<file path="src/rtl/uc_multiciclo_pkg.sv">
// Shared types for the multi-cycle control unit: state encoding, opcode map
// and the control word driven into the datapath.
package uc_multiciclo_pkg;

  typedef enum logic [1:0] {
    S_IDLE  = 2'd0,
    S_FETCH = 2'd1,
    S_EXEC  = 2'd2,
    S_HALT  = 2'd3
  } state_t;

  localparam logic [1:0] CLS_ALU_RR  = 2'b00;
  localparam logic [1:0] CLS_ALU_IMM = 2'b01;

  localparam logic [5:0] OP_J    = 6'b100000;
  localparam logic [5:0] OP_JZ   = 6'b100001;
  localparam logic [5:0] OP_JNZ  = 6'b100010;
  localparam logic [5:0] OP_HALT = 6'b111111;

  typedef struct packed {
    logic       s_inc;
    logic       s_inm;
    logic       we;
    logic       wez;
    logic [2:0] alu_op;
    logic       pc_we;
  } ctrl_t;

  // Values held outside EXEC: nothing written, PC path selects PC+1.
  localparam ctrl_t CTRL_IDLE = '{s_inc: 1'b1, s_inm: 1'b0, we: 1'b0, wez: 1'b0,
                                  alu_op: 3'b000, pc_we: 1'b0};
  // Baseline in EXEC: a NOP that still advances the PC.
  localparam ctrl_t CTRL_NOP  = '{s_inc: 1'b1, s_inm: 1'b0, we: 1'b0, wez: 1'b0,
                                  alu_op: 3'b000, pc_we: 1'b1};

endpackage

</file>
<file path="src/rtl/uc_multiciclo_if.sv">
// Datapath-facing bundle: opcode/zero flow into the control unit, control
// strobes flow out. No handshake: opcode and zero are sampled only in EXEC.
interface uc_multiciclo_if;
  logic [5:0] opcode;
  logic       zero;
  logic       s_inc;
  logic       s_inm;
  logic       we;
  logic       wez;
  logic [2:0] ALUOp;
  logic       pc_we;

  modport master (input opcode, zero,
                  output s_inc, s_inm, we, wez, ALUOp, pc_we);
  modport slave  (output opcode, zero,
                  input s_inc, s_inm, we, wez, ALUOp, pc_we);
endinterface

</file>
<file path="src/rtl/uc_multiciclo_decoder.sv">
// Pure combinational opcode decode; the caller gates the result to EXEC.
module uc_multiciclo_decoder
  import uc_multiciclo_pkg::*;
(
  input  logic [5:0] opcode,
  input  logic       zero,
  output ctrl_t      ctrl,
  output logic       illegal_hit
);

  always_comb begin
    ctrl        = CTRL_NOP;
    illegal_hit = 1'b0;
    case (opcode[5:4])
      CLS_ALU_RR: begin
        ctrl.we     = 1'b1;
        ctrl.wez    = 1'b1;
        ctrl.alu_op = opcode[2:0];
      end
      CLS_ALU_IMM: begin
        ctrl.we     = 1'b1;
        ctrl.wez    = 1'b1;
        ctrl.s_inm  = 1'b1;
        ctrl.alu_op = opcode[2:0];
      end
      default: begin
        // Jump class: zero is the flag left by the previous ALU instruction.
        case (opcode)
          OP_J:    ctrl.s_inc = 1'b0;
          OP_JZ:   ctrl.s_inc = ~zero;
          OP_JNZ:  ctrl.s_inc = zero;
          OP_HALT: ctrl.s_inc = 1'b1;
          default: illegal_hit = 1'b1;
        endcase
      end
    endcase
  end

endmodule

</file>
<file path="src/rtl/uc_multiciclo.sv">
// Multi-cycle control unit: IDLE/FETCH/EXEC/HALT sequencer with single-step,
// sticky illegal-opcode flag and a saturating retired-instruction counter.
module uc_multiciclo
  import uc_multiciclo_pkg::*;
#(
  parameter int CNT_W = 16
) (
  input  logic               clk,
  input  logic               reset,
  input  logic               start,
  input  logic               step_mode,
  input  logic               step,
  uc_multiciclo_if.master    dp,
  output logic               busy,
  output logic               halted,
  output logic               illegal,
  output logic [CNT_W-1:0]   instr_count,
  output logic [1:0]         state_dbg
);

  state_t state, state_nxt;
  ctrl_t  dec_ctrl, ctrl;
  logic   illegal_hit;

  uc_multiciclo_decoder u_decoder (
    .opcode      (dp.opcode),
    .zero        (dp.zero),
    .ctrl        (dec_ctrl),
    .illegal_hit (illegal_hit)
  );

  always_ff @(posedge clk) begin
    if (reset) begin
      state       <= S_IDLE;
      illegal     <= 1'b0;
      instr_count <= '0;
    end else begin
      state <= state_nxt;
      if (state == S_EXEC) begin
        if (illegal_hit) illegal <= 1'b1;
        if (instr_count != '1) instr_count <= instr_count + CNT_W'(1);
      end
    end
  end

  always_comb begin
    state_nxt = state;
    case (state)
      S_IDLE:  if (start) state_nxt = S_FETCH;
      // Program memory needs one cycle; step mode stretches FETCH until step.
      S_FETCH: if (!step_mode || step) state_nxt = S_EXEC;
      S_EXEC:  state_nxt = (dp.opcode == OP_HALT) ? S_HALT : S_FETCH;
      S_HALT:  if (start) state_nxt = S_FETCH;
      default: state_nxt = S_IDLE;
    endcase
  end

  assign ctrl     = (state == S_EXEC) ? dec_ctrl : CTRL_IDLE;
  assign dp.s_inc = ctrl.s_inc;
  assign dp.s_inm = ctrl.s_inm;
  assign dp.we    = ctrl.we;
  assign dp.wez   = ctrl.wez;
  assign dp.ALUOp = ctrl.alu_op;
  assign dp.pc_we = ctrl.pc_we;

  assign busy      = (state == S_FETCH) || (state == S_EXEC);
  assign halted    = (state == S_HALT);
  assign state_dbg = state;

endmodule
</file>
<file path="src/flat_wrapper.sv">
// flat-port wrapper written by rule: the top's interface ports become plain ports
module uc_multiciclo_flat import uc_multiciclo_pkg::*;
#(
  parameter int CNT_W = 16
)
  (clk, reset, start, step_mode, step, busy, halted, illegal, instr_count, state_dbg, dp_opcode, dp_zero, dp_s_inc, dp_s_inm, dp_we, dp_wez, dp_ALUOp, dp_pc_we);
  uc_multiciclo_if dp_i ();
  input  logic clk;
  input  logic reset;
  input  logic start;
  input  logic step_mode;
  input  logic step;
  output logic busy;
  output logic halted;
  output logic illegal;
  output logic [CNT_W-1:0] instr_count;
  output logic [1:0] state_dbg;
  input wire logic [$bits(dp_i.opcode)-1:0] dp_opcode;
  input wire logic [$bits(dp_i.zero)-1:0] dp_zero;
  output wire logic [$bits(dp_i.s_inc)-1:0] dp_s_inc;
  output wire logic [$bits(dp_i.s_inm)-1:0] dp_s_inm;
  output wire logic [$bits(dp_i.we)-1:0] dp_we;
  output wire logic [$bits(dp_i.wez)-1:0] dp_wez;
  output wire logic [$bits(dp_i.ALUOp)-1:0] dp_ALUOp;
  output wire logic [$bits(dp_i.pc_we)-1:0] dp_pc_we;
  assign dp_i.opcode = dp_opcode;
  assign dp_i.zero = dp_zero;
  assign dp_s_inc = dp_i.s_inc;
  assign dp_s_inm = dp_i.s_inm;
  assign dp_we = dp_i.we;
  assign dp_wez = dp_i.wez;
  assign dp_ALUOp = dp_i.ALUOp;
  assign dp_pc_we = dp_i.pc_we;
  uc_multiciclo #(.CNT_W(CNT_W)) u_core (.clk(clk), .reset(reset), .start(start), .step_mode(step_mode), .step(step), .dp(dp_i), .busy(busy), .halted(halted), .illegal(illegal), .instr_count(instr_count), .state_dbg(state_dbg));
endmodule
</file>
<file path="config.mk">
export PLATFORM = ihp-sg13g2
export DESIGN_NAME = uc_multiciclo_flat
export DESIGN_NICKNAME = d
export VERILOG_FILES = /design/src/rtl/uc_multiciclo_pkg.sv /design/src/rtl/uc_multiciclo_if.sv /design/src/rtl/uc_multiciclo_decoder.sv /design/src/rtl/uc_multiciclo.sv /design/src/flat_wrapper.sv
export SDC_FILE = /design/constraint.sdc
export NUM_CORES = 1
export LEC_CHECK = 0
export ABC_AREA = 1
export BUFFER_PORTS_ARGS = -buffer_cell sg13g2_buf_4
export CORE_UTILIZATION = 24
export CTS_CLUSTER_SIZE = 4
export DETAILED_ROUTE_END_ITERATION = 10
export PLACE_DENSITY = 0.54
export SLEW_MARGIN = 15
export SYNTH_ARGS = -nofsm -noshare
export SYNTH_HDL_FRONTEND = slang
export SYNTH_SLANG_ARGS = --single-unit
</file>
<file path="constraint.sdc">
create_clock -name clk -period 3.97 [get_ports clk]
set_clock_uncertainty 0.05 [all_clocks]
set_input_delay 0.5955 -clock clk [delete_from_list [all_inputs] [get_ports clk]]
set_output_delay 0.5955 -clock clk [all_outputs]
set_load 0.005 [all_outputs]
</file>
Yosys cells after proc, flatten, opt, wreduce, memory -nomap -nowiden:

Index checks and enable logic that the tools add are counted.

* register bits: 19
* input bits: 12
* word-level logic and storage cells: 38

* $add $sub $neg: 1
* equality and inequality tests: 11
* multiplexer cells: 11
* bitwise logic cells: 1
* reduce and logical (&&, ||, !) cells: 11

Operators with widths (count)
* $eq A6 B6 Y1 const B: 4
* $add A16 B1 Y16 const B: 1
* $ne A16 B16 Y1 const B: 1
* $mux W8: 1
* $mux W2: 3
* $pmux W2 S3: 1
* $reduce_and A2 Y1: 3
* $mux W5: 1
* $eq A2 B1 Y1 const B: 2
* $eq A2 B2 Y1 const B: 2
* $logic_not A2 Y1: 2
* $mux W1: 4
* $ne A2 B1 Y1 const B: 2
* $reduce_or A2 Y1: 2
* $reduce_or A4 Y1: 1
* $pmux W1 S3: 1
* $logic_or A1 B1 Y1: 2
* $logic_not A1 Y1: 1
* $not A1 Y1: 1

Longest topological paths before layout:

Gate-level depths: netlist (run 1).

* depth in word-level cells: 5
* mapped depth: 12
* mapped depth without buffers: 11

Hierarchy:

From an unflattened synthesis (run 1), not the netlist that was laid out.

* cells, all modules: 170
* area, all modules: 2378.7 um^2

Modules (own cells, without submodules)
* uc_multiciclo: times used 1, cells each 148, area each 2197.2 um^2, sequential area each 930.8 um^2
* uc_multiciclo_decoder: times used 1, cells each 22, area each 181.4 um^2, sequential area each 0.0 um^2

Least setup slack after synthesis (run 1):

No wires, ideal clock.

* path type: reg-to-reg
* start: register u_core.instr_count[1]
* end: register u_core.instr_count[12]
* setup time: 124 ps
* arrival: 1542 ps
* setup slack: 2254 ps
* stages on the path, launching flop included: 12
* period minus slack after synthesis: 1716 ps
* cell sequence: dfrbpq_1 nand2_2 nor3_2 nand4_1 nor3_2 nand4_1 nor3_2 nand3_1 buf_4 nand2_2 nand2_1 a21oi_2

* longest elaborated chain between the ends: 2
* elaborated cells between the ends (all ways): 3
* those cells by class: add/sub (1); eq/ne (1); reduce/logical (1)

RTL lines
* start: declaration: RTL line uc_multiciclo.sv:17 `output logic [CNT_W-1:0] instr_count,`
* start signal: assignment: RTL line uc_multiciclo.sv:41 `if (instr_count != '1) instr_count <= instr_count + CNT_W'(1);`
* parallel branches: the longest is 2 deep, another holds $add A16 B1 Y16

Several ways; the timed one is not identified.
A chain may end at the register's enable or synchronous reset.

Worst setup path after layout (run 1):

* start: register u_core.instr_count[1]
* end: register u_core.instr_count[6]

Same word-level chain as after synthesis.

==> results of run 1 <==
-- flip-flops by register name, summed over array words and instances, names as in the netlist --
signal and count:
u_core.instr_count 16, u_core.state_dbg 2, u_core.illegal 1
-- layer usage --
layer / vias to the layer above / routed length (um) / GRT usage (%) / part of all wire (%)
Metal1: 628 / - / - / -
Metal2: 463 / 2590 / 9.21 / 59
Metal3: 6 / 1810 / 5.59 / 41
Metal4: 0 / 16 / 0 / 0.36
Metal5: - / 0 / 0 / 0
-- synth_stat cells (all sizes together) --
| cell | n | area (um^2) |
|---|---|---|
| a21oi | 11 | 105 |
| inv | 20 | 123 |
| dfrbpq | 19 | 931 |
| nor4 | 2 | 21.8 |
| and2 | 2 | 18.1 |
| nand4 | 2 | 21.8 |
| nand2b | 2 | 18.1 |
| o21ai | 5 | 45.4 |
| xnor2 | 11 | 160 |
| nand3 | 18 | 163 |
| nor3 | 7 | 85.3 |
| nand2 | 27 | 203 |
| buf | 6 | 67.1 |
| nor2 | 25 | 214 |
| tiehi | 1 | 7.26 |
-- kinds of logic after synthesis --
| family | count (synthesis) | synth area share, % |
|---|---|---|
| buffers and inverters | 26 | 8.72 |
| flip-flops | 19 | 42.6 |
| AO/OA/AOI/OAI | 16 | 6.89 |
| other | 1 | 0.332 |
| XOR/XNOR | 11 | 7.31 |
| AND/OR/NAND/NOR | 85 | 34.1 |
-- worst max-delay path, stage by stage (launching register included) --
cell	delay, ps
dfrbpq_1	240
nand2_2	100
nor3_2	120
nand4_1	230
nor3_2	220
nand4_1	290
nor3_2	170
nand3_1	270
nand2_2	200
inv_8	50
buf_1	140
nor2_2	60
nor2_1	40
-- final cells by class --
| cell class | instances | area share, % |
|---|---|---|
| Clock buffer | 5 | 2.46 |
| Clock inverter | 1 | 0.185 |
| Inverter | 20 | 4.18 |
| Multi-Input combinational cell | 112 | 35.8 |
| Sequential cell | 19 | 31.5 |
| Tie cell | 19 | 4.67 |
| Timing Repair Buffer | 46 | 21.2 |
-- how the worst max path moves through the flow --
stage	endpoint	depth (start not counted)
final	u_core.instr_count[6]	12
after global routing	u_core.instr_count[8]	12
after CTS	u_core.instr_count[6]	12
after detailed placement	u_core.instr_count[8]	12
after global placement	u_core.instr_count[5]	12
after floorplan	u_core.instr_count[12]	11
-- through the flow --
stage          cell area [um^2]  util, %
2_1_floorplan              2320        -
5_1_grt                    2950     34.2
3_3_place_gp               2870     33.3
4_1_cts                    2950     34.2
3_5_place_dp               2870     33.3
6_report                   2950     34.2
-- report_power, final --
| group | total (mW) | internal [mW] | switching, mW |
|---|---|---|---|
| logic | 0.0491 | 0.0259 | 0.0232 |
| clock network | 0.0913 | 0.0470 | 0.0439 |
| registers | 0.275 | 0.269 | 0.00587 |
| total | 0.415 | 0.342 | 0.0730 |
==> key figures, run 1 <==
Synth
  – Synth Area per Inst: between 10 and 15 um^2
  – Mapped Cells: around 160
  – Sequential area share after synthesis: 42.6%
  – Synth warnings: 1
  – Synth Register Bits: 19
  – Cell Area, Synth: between 2000 and 2500 um^2
  – Synth cell types: 23

Clock tree
  – Worst-case clock buffer depth: 2
  – H-tree depth: 2
  – Num CTS Buffers: 5
  – Skew-Pair Late Insertion Delay: about 190 ps
  – Postcts setup bufs: 0
  – Hold buffer count at cts: 0
  – CTS tree: done
  – Post-CTS Resized: 0
  – Reg clk slew, reported paths: roughly 40 ps
  – CTS sink cnt: 19
  – Clock root buffer: buf_4

Global routing
  – Tot GR Track Use: about 3.6%
  – Vias in the first global route: ~1,100
  – Initial antenna violation count: 0
  – Largest net degree at the start of global routing: 9
  – Total grt overflow: 0
  – Global-route wire length before repair: between 6000 and 7000 um

STA
  – Pins over their slew limit: 0
  – Final hold vios: 0
  – Final setup violating endpoints: 0
  – Period utilisation layout: between 50% and 60%
  – RSZ-0062 raised after global routing: false
  – Slew HR: approximately 88%
  – Final WS setup: ~1700 ps
  – Setup tns final: 0 ps
  – Max-fanout violation count: 0
  – Max Fclk: approximately 0.44 GHz
  – Hold Slack: around 250 ps
  – Tmin final: about 2300 ps
  – Worst-Margin Slew: between 200 and 300 ps

Min path
  – Min-delay worst type: reg2reg
  – Hold EP: u_core.illegal
  – Min-delay src: u_core.illegal
  – WHS Path Cells: 2

Drt
  – Drt initial violations: 22
  – Wire per inst: 19.9 um
  – Post-DRT Antenna Nets: 0
  – Vias: between 1,000 and 1,500
  – DR pass1 iterations: 4
  – Via/cell ratio: 4.94
  – DRC Markers: 0
  – Post-Route WL: approximately 4400 um

Die
  – Die width: between 100 and 150 um
  – Core area: roughly 8600 um^2
  – Core Rows: 24
  – IO Count: 41
  – TAP cells: 0
  – Die area: 17,000 um^2
  – Initial Util: between 20% and 30%
  – DIE HEIGHT: 130 um

Setup path
  – Worst Reg-to-Reg Cells: 12
  – Arrival time worst endpoint: around 2300 ps
  – Worst path required time: approximately 4000 ps
  – Element type at the critical path start: flop
  – Worst setup EP type: flop
  – Reg2reg start: u_core.instr_count[1]
  – Crit Path Max Fanout: 7
  – CP Launch Point: u_core.instr_count[1]
  – R2R Setup Slk: 1670 ps
  – CP Class: reg2reg
  – Worst flop-to-flop path endpoint: u_core.instr_count[6]

Job
  – MaxCap Viol Count: 0

Place
  – Number of port buffers: 40
  – Post-Place Worst Slack: roughly 1700 ps
  – DP HPWL: 3650 um
  – Gpl congestion: between 0.4 and 0.5
  – Placed insts: between 200 and 250

Cells and area
  – Nets: between 200 and 250
  – Commonest cells after routing, fill and taps aside: buf_4, nand2_1, inv_1, dfrbpq_1, tiehi
  – Sequential cell area: roughly 930 um^2
  – Finished Layout Cells: about 220
  – Most common cell after layout, fill and taps aside: buf_4
  – Ratio of cells with drive above 1 in the final layout: about 28%
  – FILL cells: roughly 600
  – Layout area overhead: 35.0%
  – # diodes: 0
  – Area of the multi-input gates: between 1000 and 1500 um^2

Status
  – Outcome: completed

Power
  – Tot Pwr: between 0.4 and 0.5 mW
  – Maximum VDD drop: 1.48 mV
  – Power Density: 141 nW/um^2
  – Leak: approximately 370 nW
No activity file was read; power rests on OpenSTA's default activity.
==> inputs of run 2 (changes only) <==
==> constraint.sdc (replaced) <==
create_clock -name clk -period 2.3 [get_ports clk]
set_clock_uncertainty 0.05 [all_clocks]
set_input_delay 0.345 -clock clk [delete_from_list [all_inputs] [get_ports clk]]
set_output_delay 0.345 -clock clk [all_outputs]
set_load 0.005 [all_outputs]
==> run 2 against run 1 <==
Non-clock buffer count increased by 3. Hold slack got worse by 12 ps. First-iteration DRC count increased by 41%. Sequential share of layout area decreased by 0.25 points. Combinational power increased by 73%. Sequential power increased by 72%. Clock-buffer cell count unchanged. Via count increased by 0.46%. Largest cell class unchanged. Die area unchanged.
==> key figures, run 2 (synthesis gave the netlist of run 1 again) <==
STA
  – Final hold vios: 0
  – Tmin final: between 2000 and 2500 ps
  – Worst-Margin Slew: around 280 ps
  – Slew HR: about nine tenths
  – RSZ-0062 raised after global routing: false
  – Max-fanout violation count: 0
  – Period utilisation layout: slightly below 90%
  – Max Fclk: between 0.4 and 0.5 GHz
  – Setup tns final: 0 ps
  – Hold Slack: about 240 ps
  – Final setup violating endpoints: 0
  – Pins over their slew limit: 0

Place
  – Gpl congestion: roughly 0.46
  – DP HPWL: about 3600 um
  – Number of port buffers: 40
  – DP Area: between 2000 and 3000 um^2

Cells and area
  – FILL cells: between 500 and 600
  – Most common cell after layout, fill and taps aside: buf_4
  – Max reg flops: 16
  – Post-Route Utilization: roughly 34%
  – Largest register by flop count: u_core.instr_count
  – # diodes: 0
  – Nets: between 200 and 250
  – Final instance area: a little under 3000 um^2
  – Commonest cells after routing, fill and taps aside: buf_4, nand2_1, inv_1, dfrbpq_1, tiehi
  – Layout area overhead: 36.1%
  – Ratio of cells with drive above 1 in the final layout: 28.0%

Setup path
  – Worst path required time: between 2000 and 2500 ps
  – CP Launch Point: u_core.instr_count[1]
  – Arrival time worst endpoint: 2070 ps
  – Worst Reg-to-Reg Cells: 13
  – Reg2reg start: u_core.instr_count[1]
  – CP Class: reg2reg
  – Crit Path Max Fanout: 8
  – Worst setup EP type: flop
  – Element type at the critical path start: flop

Die
  – Core area: roughly 8600 um^2
  – IO Count: 41
  – TAP cells: 0
  – DIE HEIGHT: between 100 and 150 um
  – Die area: around 17,000 um^2
  – Core Rows: 24
  – Die width: 130 um
  – Initial Util: 25.3%

Global routing
  – Total grt overflow: 0
  – Largest net degree at the start of global routing: 9
  – Global-route wire length before repair: between 6000 and 7000 um
  – Vias in the first global route: between 1,000 and 1,500
  – Tot GR Track Use: under 10%
  – Initial antenna violation count: 0
  – Metal4 Use GR: 0%
  – Busiest grt layer: Metal2
  – Metal2 Use GR: 9.02%
  – GR Util Metal3: approximately 6%

Drt
  – Post-Route WL: about 4300 um
  – Wl on Metal2: about 2500 um
  – Post-DRT Antenna Nets: 0
  – Via/cell ratio: just under 5
  – Vias: 1,102
  – Drt initial violations: 31
  – DR pass1 iterations: 4
  – Routed Metal4 length: about 10 um
  – Wire per inst: 19.2 um
  – DRC Markers: 0
  – Metal3 WL: between 1500 and 2000 um

Clock tree
  – Worst-case clock buffer depth: 2
  – Post-CTS Resized: 0
  – Skew-Pair Late Insertion Delay: around 190 ps
  – Num CTS Buffers: 5
  – H-tree depth: 2
  – Clock root buffer: buf_4
  – CTS tree: done
  – Reg clk slew, reported paths: around 40 ps
  – CTS sink cnt: 19

Power
  – Sw Ratio: a little under a fifth
  – Maximum VDD drop: 2.22 mV
  – Tot Pwr: approximately 0.72 mW
  – Pint: about 0.6 mW
  – Sw Pwr: between 0.1 and 0.15 mW
  – Power Density: approximately 240 nW/um^2
  – Leak: roughly 360 nW
  – Clk network pwr share: 22.4%
  – Combinational share of power: 11.8%
  – Flop pwr share: between 60% and 70%

Job
  – MaxCap Viol Count: 0

Min path
  – Min-delay worst type: in2reg
  – WHS Path Cells: 2
  – Min-delay src: reset

Status
  – Outcome: completed
[run 2: cell types whose count changed in the layout (fill, tap and decap cells not counted), sizes merged]
cell,delta
buf,+3
[run 2: metal layers]
layer   up-vias  part of all wire [%]
Metal4        0                  0.23
Metal1      638                     -
Metal5        -                     0
Metal2      460                    58
Metal3        4                    42
[run 2: path summary, 6_finish.rpt]
path                                end  slack, ps
setup reg to reg  u_core.instr_count[7]        250
hold reg to reg          u_core.illegal        260
hold / removal           u_core.illegal        240
setup / recovery  u_core.instr_count[7]        250
[run 2: stage by stage]
step	setup slack (ps)	std cells
4_1_cts	171	223
6_report	246	225
5_1_grt	5.04	225
3_3_place_gp	286	217
3_5_place_dp	183	217
2_1_floorplan	584	176
[run 2: power by group through the flow]
stage / Clock (mW) / Combinational [mW] / Sequential (mW)
2_1_floorplan: 0 / 0.0424 / 0.478
3_3_place_gp: 0 / 0.0867 / 0.479
3_5_place_dp: 0 / 0.0863 / 0.480
4_1_cts: 0.166 / 0.0867 / 0.474
5_1_grt: 0.180 / 0.0961 / 0.475
6_report: 0.161 / 0.0849 / 0.474
[run 2: cell type report]
cell class              instances  area [um^2]  area share, %
inverters                      20          123           4.15
tie cells                      19          138           4.64
clock buffers                   5         72.6           2.44
flip-flops and latches         19          931           31.3
repair buffers                 49          648           21.8
multi-input cells             112         1060           35.5
clock inverters                 1         5.44          0.183
[run 2: worst max-delay path, cell delays in order (launching register included)]
cell	delay, ps
dfrbpq_1	240
nand2_2	100
nor3_2	130
nand4_1	110
buf_2	110
nor3_2	140
nand4_1	250
nor3_2	170
nand3_1	140
buf_1	140
buf_1	160
nand3_1	60
nand2_1	50
nor2_1	60
[run 2: repair_timing]
action | in CTS | in global routing
endpoints found under the setup margin | 0 | 9
setup buffers | 0 | 2
hold buffers | 0 | 0
==> inputs of run 3 (changes only) <==
--- a/config.mk
+++ b/config.mk
@@ -11,6 +11,8 @@
 export CTS_CLUSTER_SIZE = 4
 export DETAILED_ROUTE_END_ITERATION = 10
 export PLACE_DENSITY = 0.54
+export REMOVE_ABC_BUFFERS = 1
+export SETUP_SLACK_MARGIN = 0.4
 export SLEW_MARGIN = 15
 export SYNTH_ARGS = -nofsm -noshare
 export SYNTH_HDL_FRONTEND = slang
==> run 3 against run 2 <==
Sequential power hardly changed. Largest power group unchanged. Critical path type unchanged. Sequential cell count stayed put. Combinational power is 7.5% higher.
==> key figures, run 3 (synthesis gave the netlist of run 1 again) <==
Global routing
  – Largest net degree at the start of global routing: 9
  – Tot GR Track Use: 4.01%
  – Initial antenna violation count: 0
  – Global-route wire length before repair: ~7700 um
  – Vias in the first global route: roughly 1,200
  – Total grt overflow: 0

Setup path
  – CP most frequent cell: buf_1
  – Worst path top cell family by delay: buffers and inverters
  – Crit Path Max Fanout: 3
  – CP Class: reg2reg
  – Slowest CP cell: dfrbpq_2
  – Worst path required time: between 2000 and 2500 ps
  – Bufs and invs on worst path: 13
  – Element type at the critical path start: flop
  – Arrival time worst endpoint: between 1500 and 2000 ps
  – CP max stage delay: ~200 ps
  – Crit-path cells: nand2_2 > nor3_2 > nand4_1 > buf_1 > buf_1 > buf_1 > buf_1 > buf_1 > buf_1 > buf_1 > buf_1 > buf_1 > buf_1 > buf_1 > buf_1 > buf_2 > o21ai_1 > nand2b_1 > nand3_1 > nand2_1 > nor2_1
  – Worst setup EP type: flop

Power
  – Sw Ratio: between 10% and 20%
  – Combinational share of power: 12.6%
  – Sw Pwr: about 0.13 mW
  – Leak: around 350 nW
  – Pint: between 0.5 and 0.6 mW
  – Clk network pwr share: between 20 and 25%
  – Maximum VDD drop: ~1.9 mV
  – Flop pwr share: approximately two thirds
  – Power Density: between 200 and 250 nW/um^2

Die
  – TAP cells: 0
  – Die area: about 17,000 um^2
  – Initial Util: roughly 25%
  – Die width: 130 um
  – Core Rows: 24
  – DIE HEIGHT: ~130 um
  – IO Count: 41
  – Core area: roughly 8600 um^2

STA
  – Worst-Margin Slew: about 210 ps
  – Period utilisation layout: 84.0%
  – Pins over their slew limit: 0
  – Max Fclk: slightly above 0.5 GHz
  – Slew HR: 91.7%
  – Tmin final: approximately 1900 ps
  – Setup tns final: 0 ps
  – Final hold vios: 0
  – RSZ-0062 raised after global routing: true
  – Final setup violating endpoints: 0
  – Hold Slack: approximately 250 ps
  – Max-fanout violation count: 0

Clock tree
  – Num CTS Buffers: 5
  – Skew-Pair Late Insertion Delay: approximately 190 ps
  – Clock root buffer: buf_4
  – Reg clk slew, reported paths: ~40 ps
  – Worst-case clock buffer depth: 2
  – CTS sink cnt: 19
  – Hold buffer count at cts: 0
  – H-tree depth: 2
  – CTS tree: done

Place
  – Placed insts: approximately 220
  – DP HPWL: around 3700 um
  – Number of port buffers: 40
  – Gpl congestion: 0.452

Cells and area
  – Nets: ~270
  – Ratio of cells with drive above 1 in the final layout: between 20% and 30%
  – # diodes: 0
  – Largest register by flop count: u_core.instr_count
  – FILL cells: about 590
  – Layout area overhead: 46.9%
  – Most common cell after layout, fill and taps aside: buf_4
  – Finished Layout Cells: between 200 and 300
  – Commonest cells after routing, fill and taps aside: buf_4, buf_1, nand2_1, inv_1, tiehi
  – Max reg flops: 16

Status
  – Outcome: completed

Drt
  – DRC Markers: 0
  – Drt initial violations: 35
  – Post-Route WL: around 5000 um
  – Via/cell ratio: 4.79
  – Vias: 1,212
  – Wire per inst: ~20 um
  – Post-DRT Antenna Nets: 0
  – DR pass1 iterations: 4

Job
  – MaxCap Viol Count: 0

Min path
  – Min-delay worst type: reg2reg
-- run 3: cell count changes in the layout (fill, tap and decap cells not counted), sizes merged --
cell	previous run	this run
buf	54	82
-- run 3: final timing paths --
check / from / to / slack (ps) / cells past startpoint
setup / recovery: u_core.instr_count[1] / u_core.instr_count[8] / 370 / 21
hold / removal: u_core.illegal / u_core.illegal / 250 / 2
setup reg to reg: u_core.instr_count[1] / u_core.instr_count[8] / 370 / 21
hold reg to reg: u_core.illegal / u_core.illegal / 250 / 2
-- run 3: worst register-to-register path, stage delays in order (launching register included) --
cell and delay (ps):
dfrbpq_2 200, nand2_2 70, nor3_2 110, nand4_1 160, buf_1 110, buf_1 60, buf_1 60, buf_1 60
buf_1 60, buf_1 60, buf_1 60, buf_1 70, buf_1 70, buf_1 70, buf_1 60, buf_1 70
buf_2 80, o21ai_1 100, nand2b_1 70, nand3_1 50, nand2_1 60, nor2_1 50
-- run 3: cell type report --
cell class / instances / area [um^2] / area share (%)
Clock buffer: 5 / 72.6 / 2.26
Clock inverter: 1 / 5.44 / 0.170
Inverter: 20 / 123 / 3.84
Multi-Input combinational cell: 112 / 1060 / 32.9
Sequential cell: 19 / 938 / 29.2
Tie cell: 19 / 138 / 4.30
Timing Repair Buffer: 77 / 876 / 27.3
-- run 3: through the flow --
step	total power, mW	worst slack [ps]	instance area, um^2	util [%]
2_1_floorplan	0.518	299	2250	-
3_3_place_gp	0.566	289	2880	33.4
3_5_place_dp	0.566	211	2880	33.4
4_1_cts	0.727	418	3080	35.7
5_1_grt	0.755	251	3210	37.2
6_report	0.725	367	3210	37.2
-- run 3: layer usage --
metal	vias to the layer above	wire [um]	share of wire, %	track usage (%)
Metal5	-	0	0	0
Metal4	0	124	2.5	0.192
Metal3	17	1850	37	5.79
Metal2	505	3000	60	10.7
Metal1	690	-	-	-
-- run 3: power groups by stage --
stage	Sequential, mW	Clock (mW)	Combinational [mW]
after floorplan	0.478	0	0.0404
after global placement	0.480	0	0.0864
after detailed placement	0.480	0	0.0862
after CTS	0.475	0.165	0.0865
after global routing	0.476	0.177	0.102
final	0.475	0.159	0.0913
-- run 3: what timing repair did --
item / 4_1_cts / 5_1_grt
setup endpoints to repair: 14 / 11
resized for setup: 2 / 6
setup buffers: 16 / 14
endpoints found under the hold margin: 0 / 0
pin swaps: 4 / 7
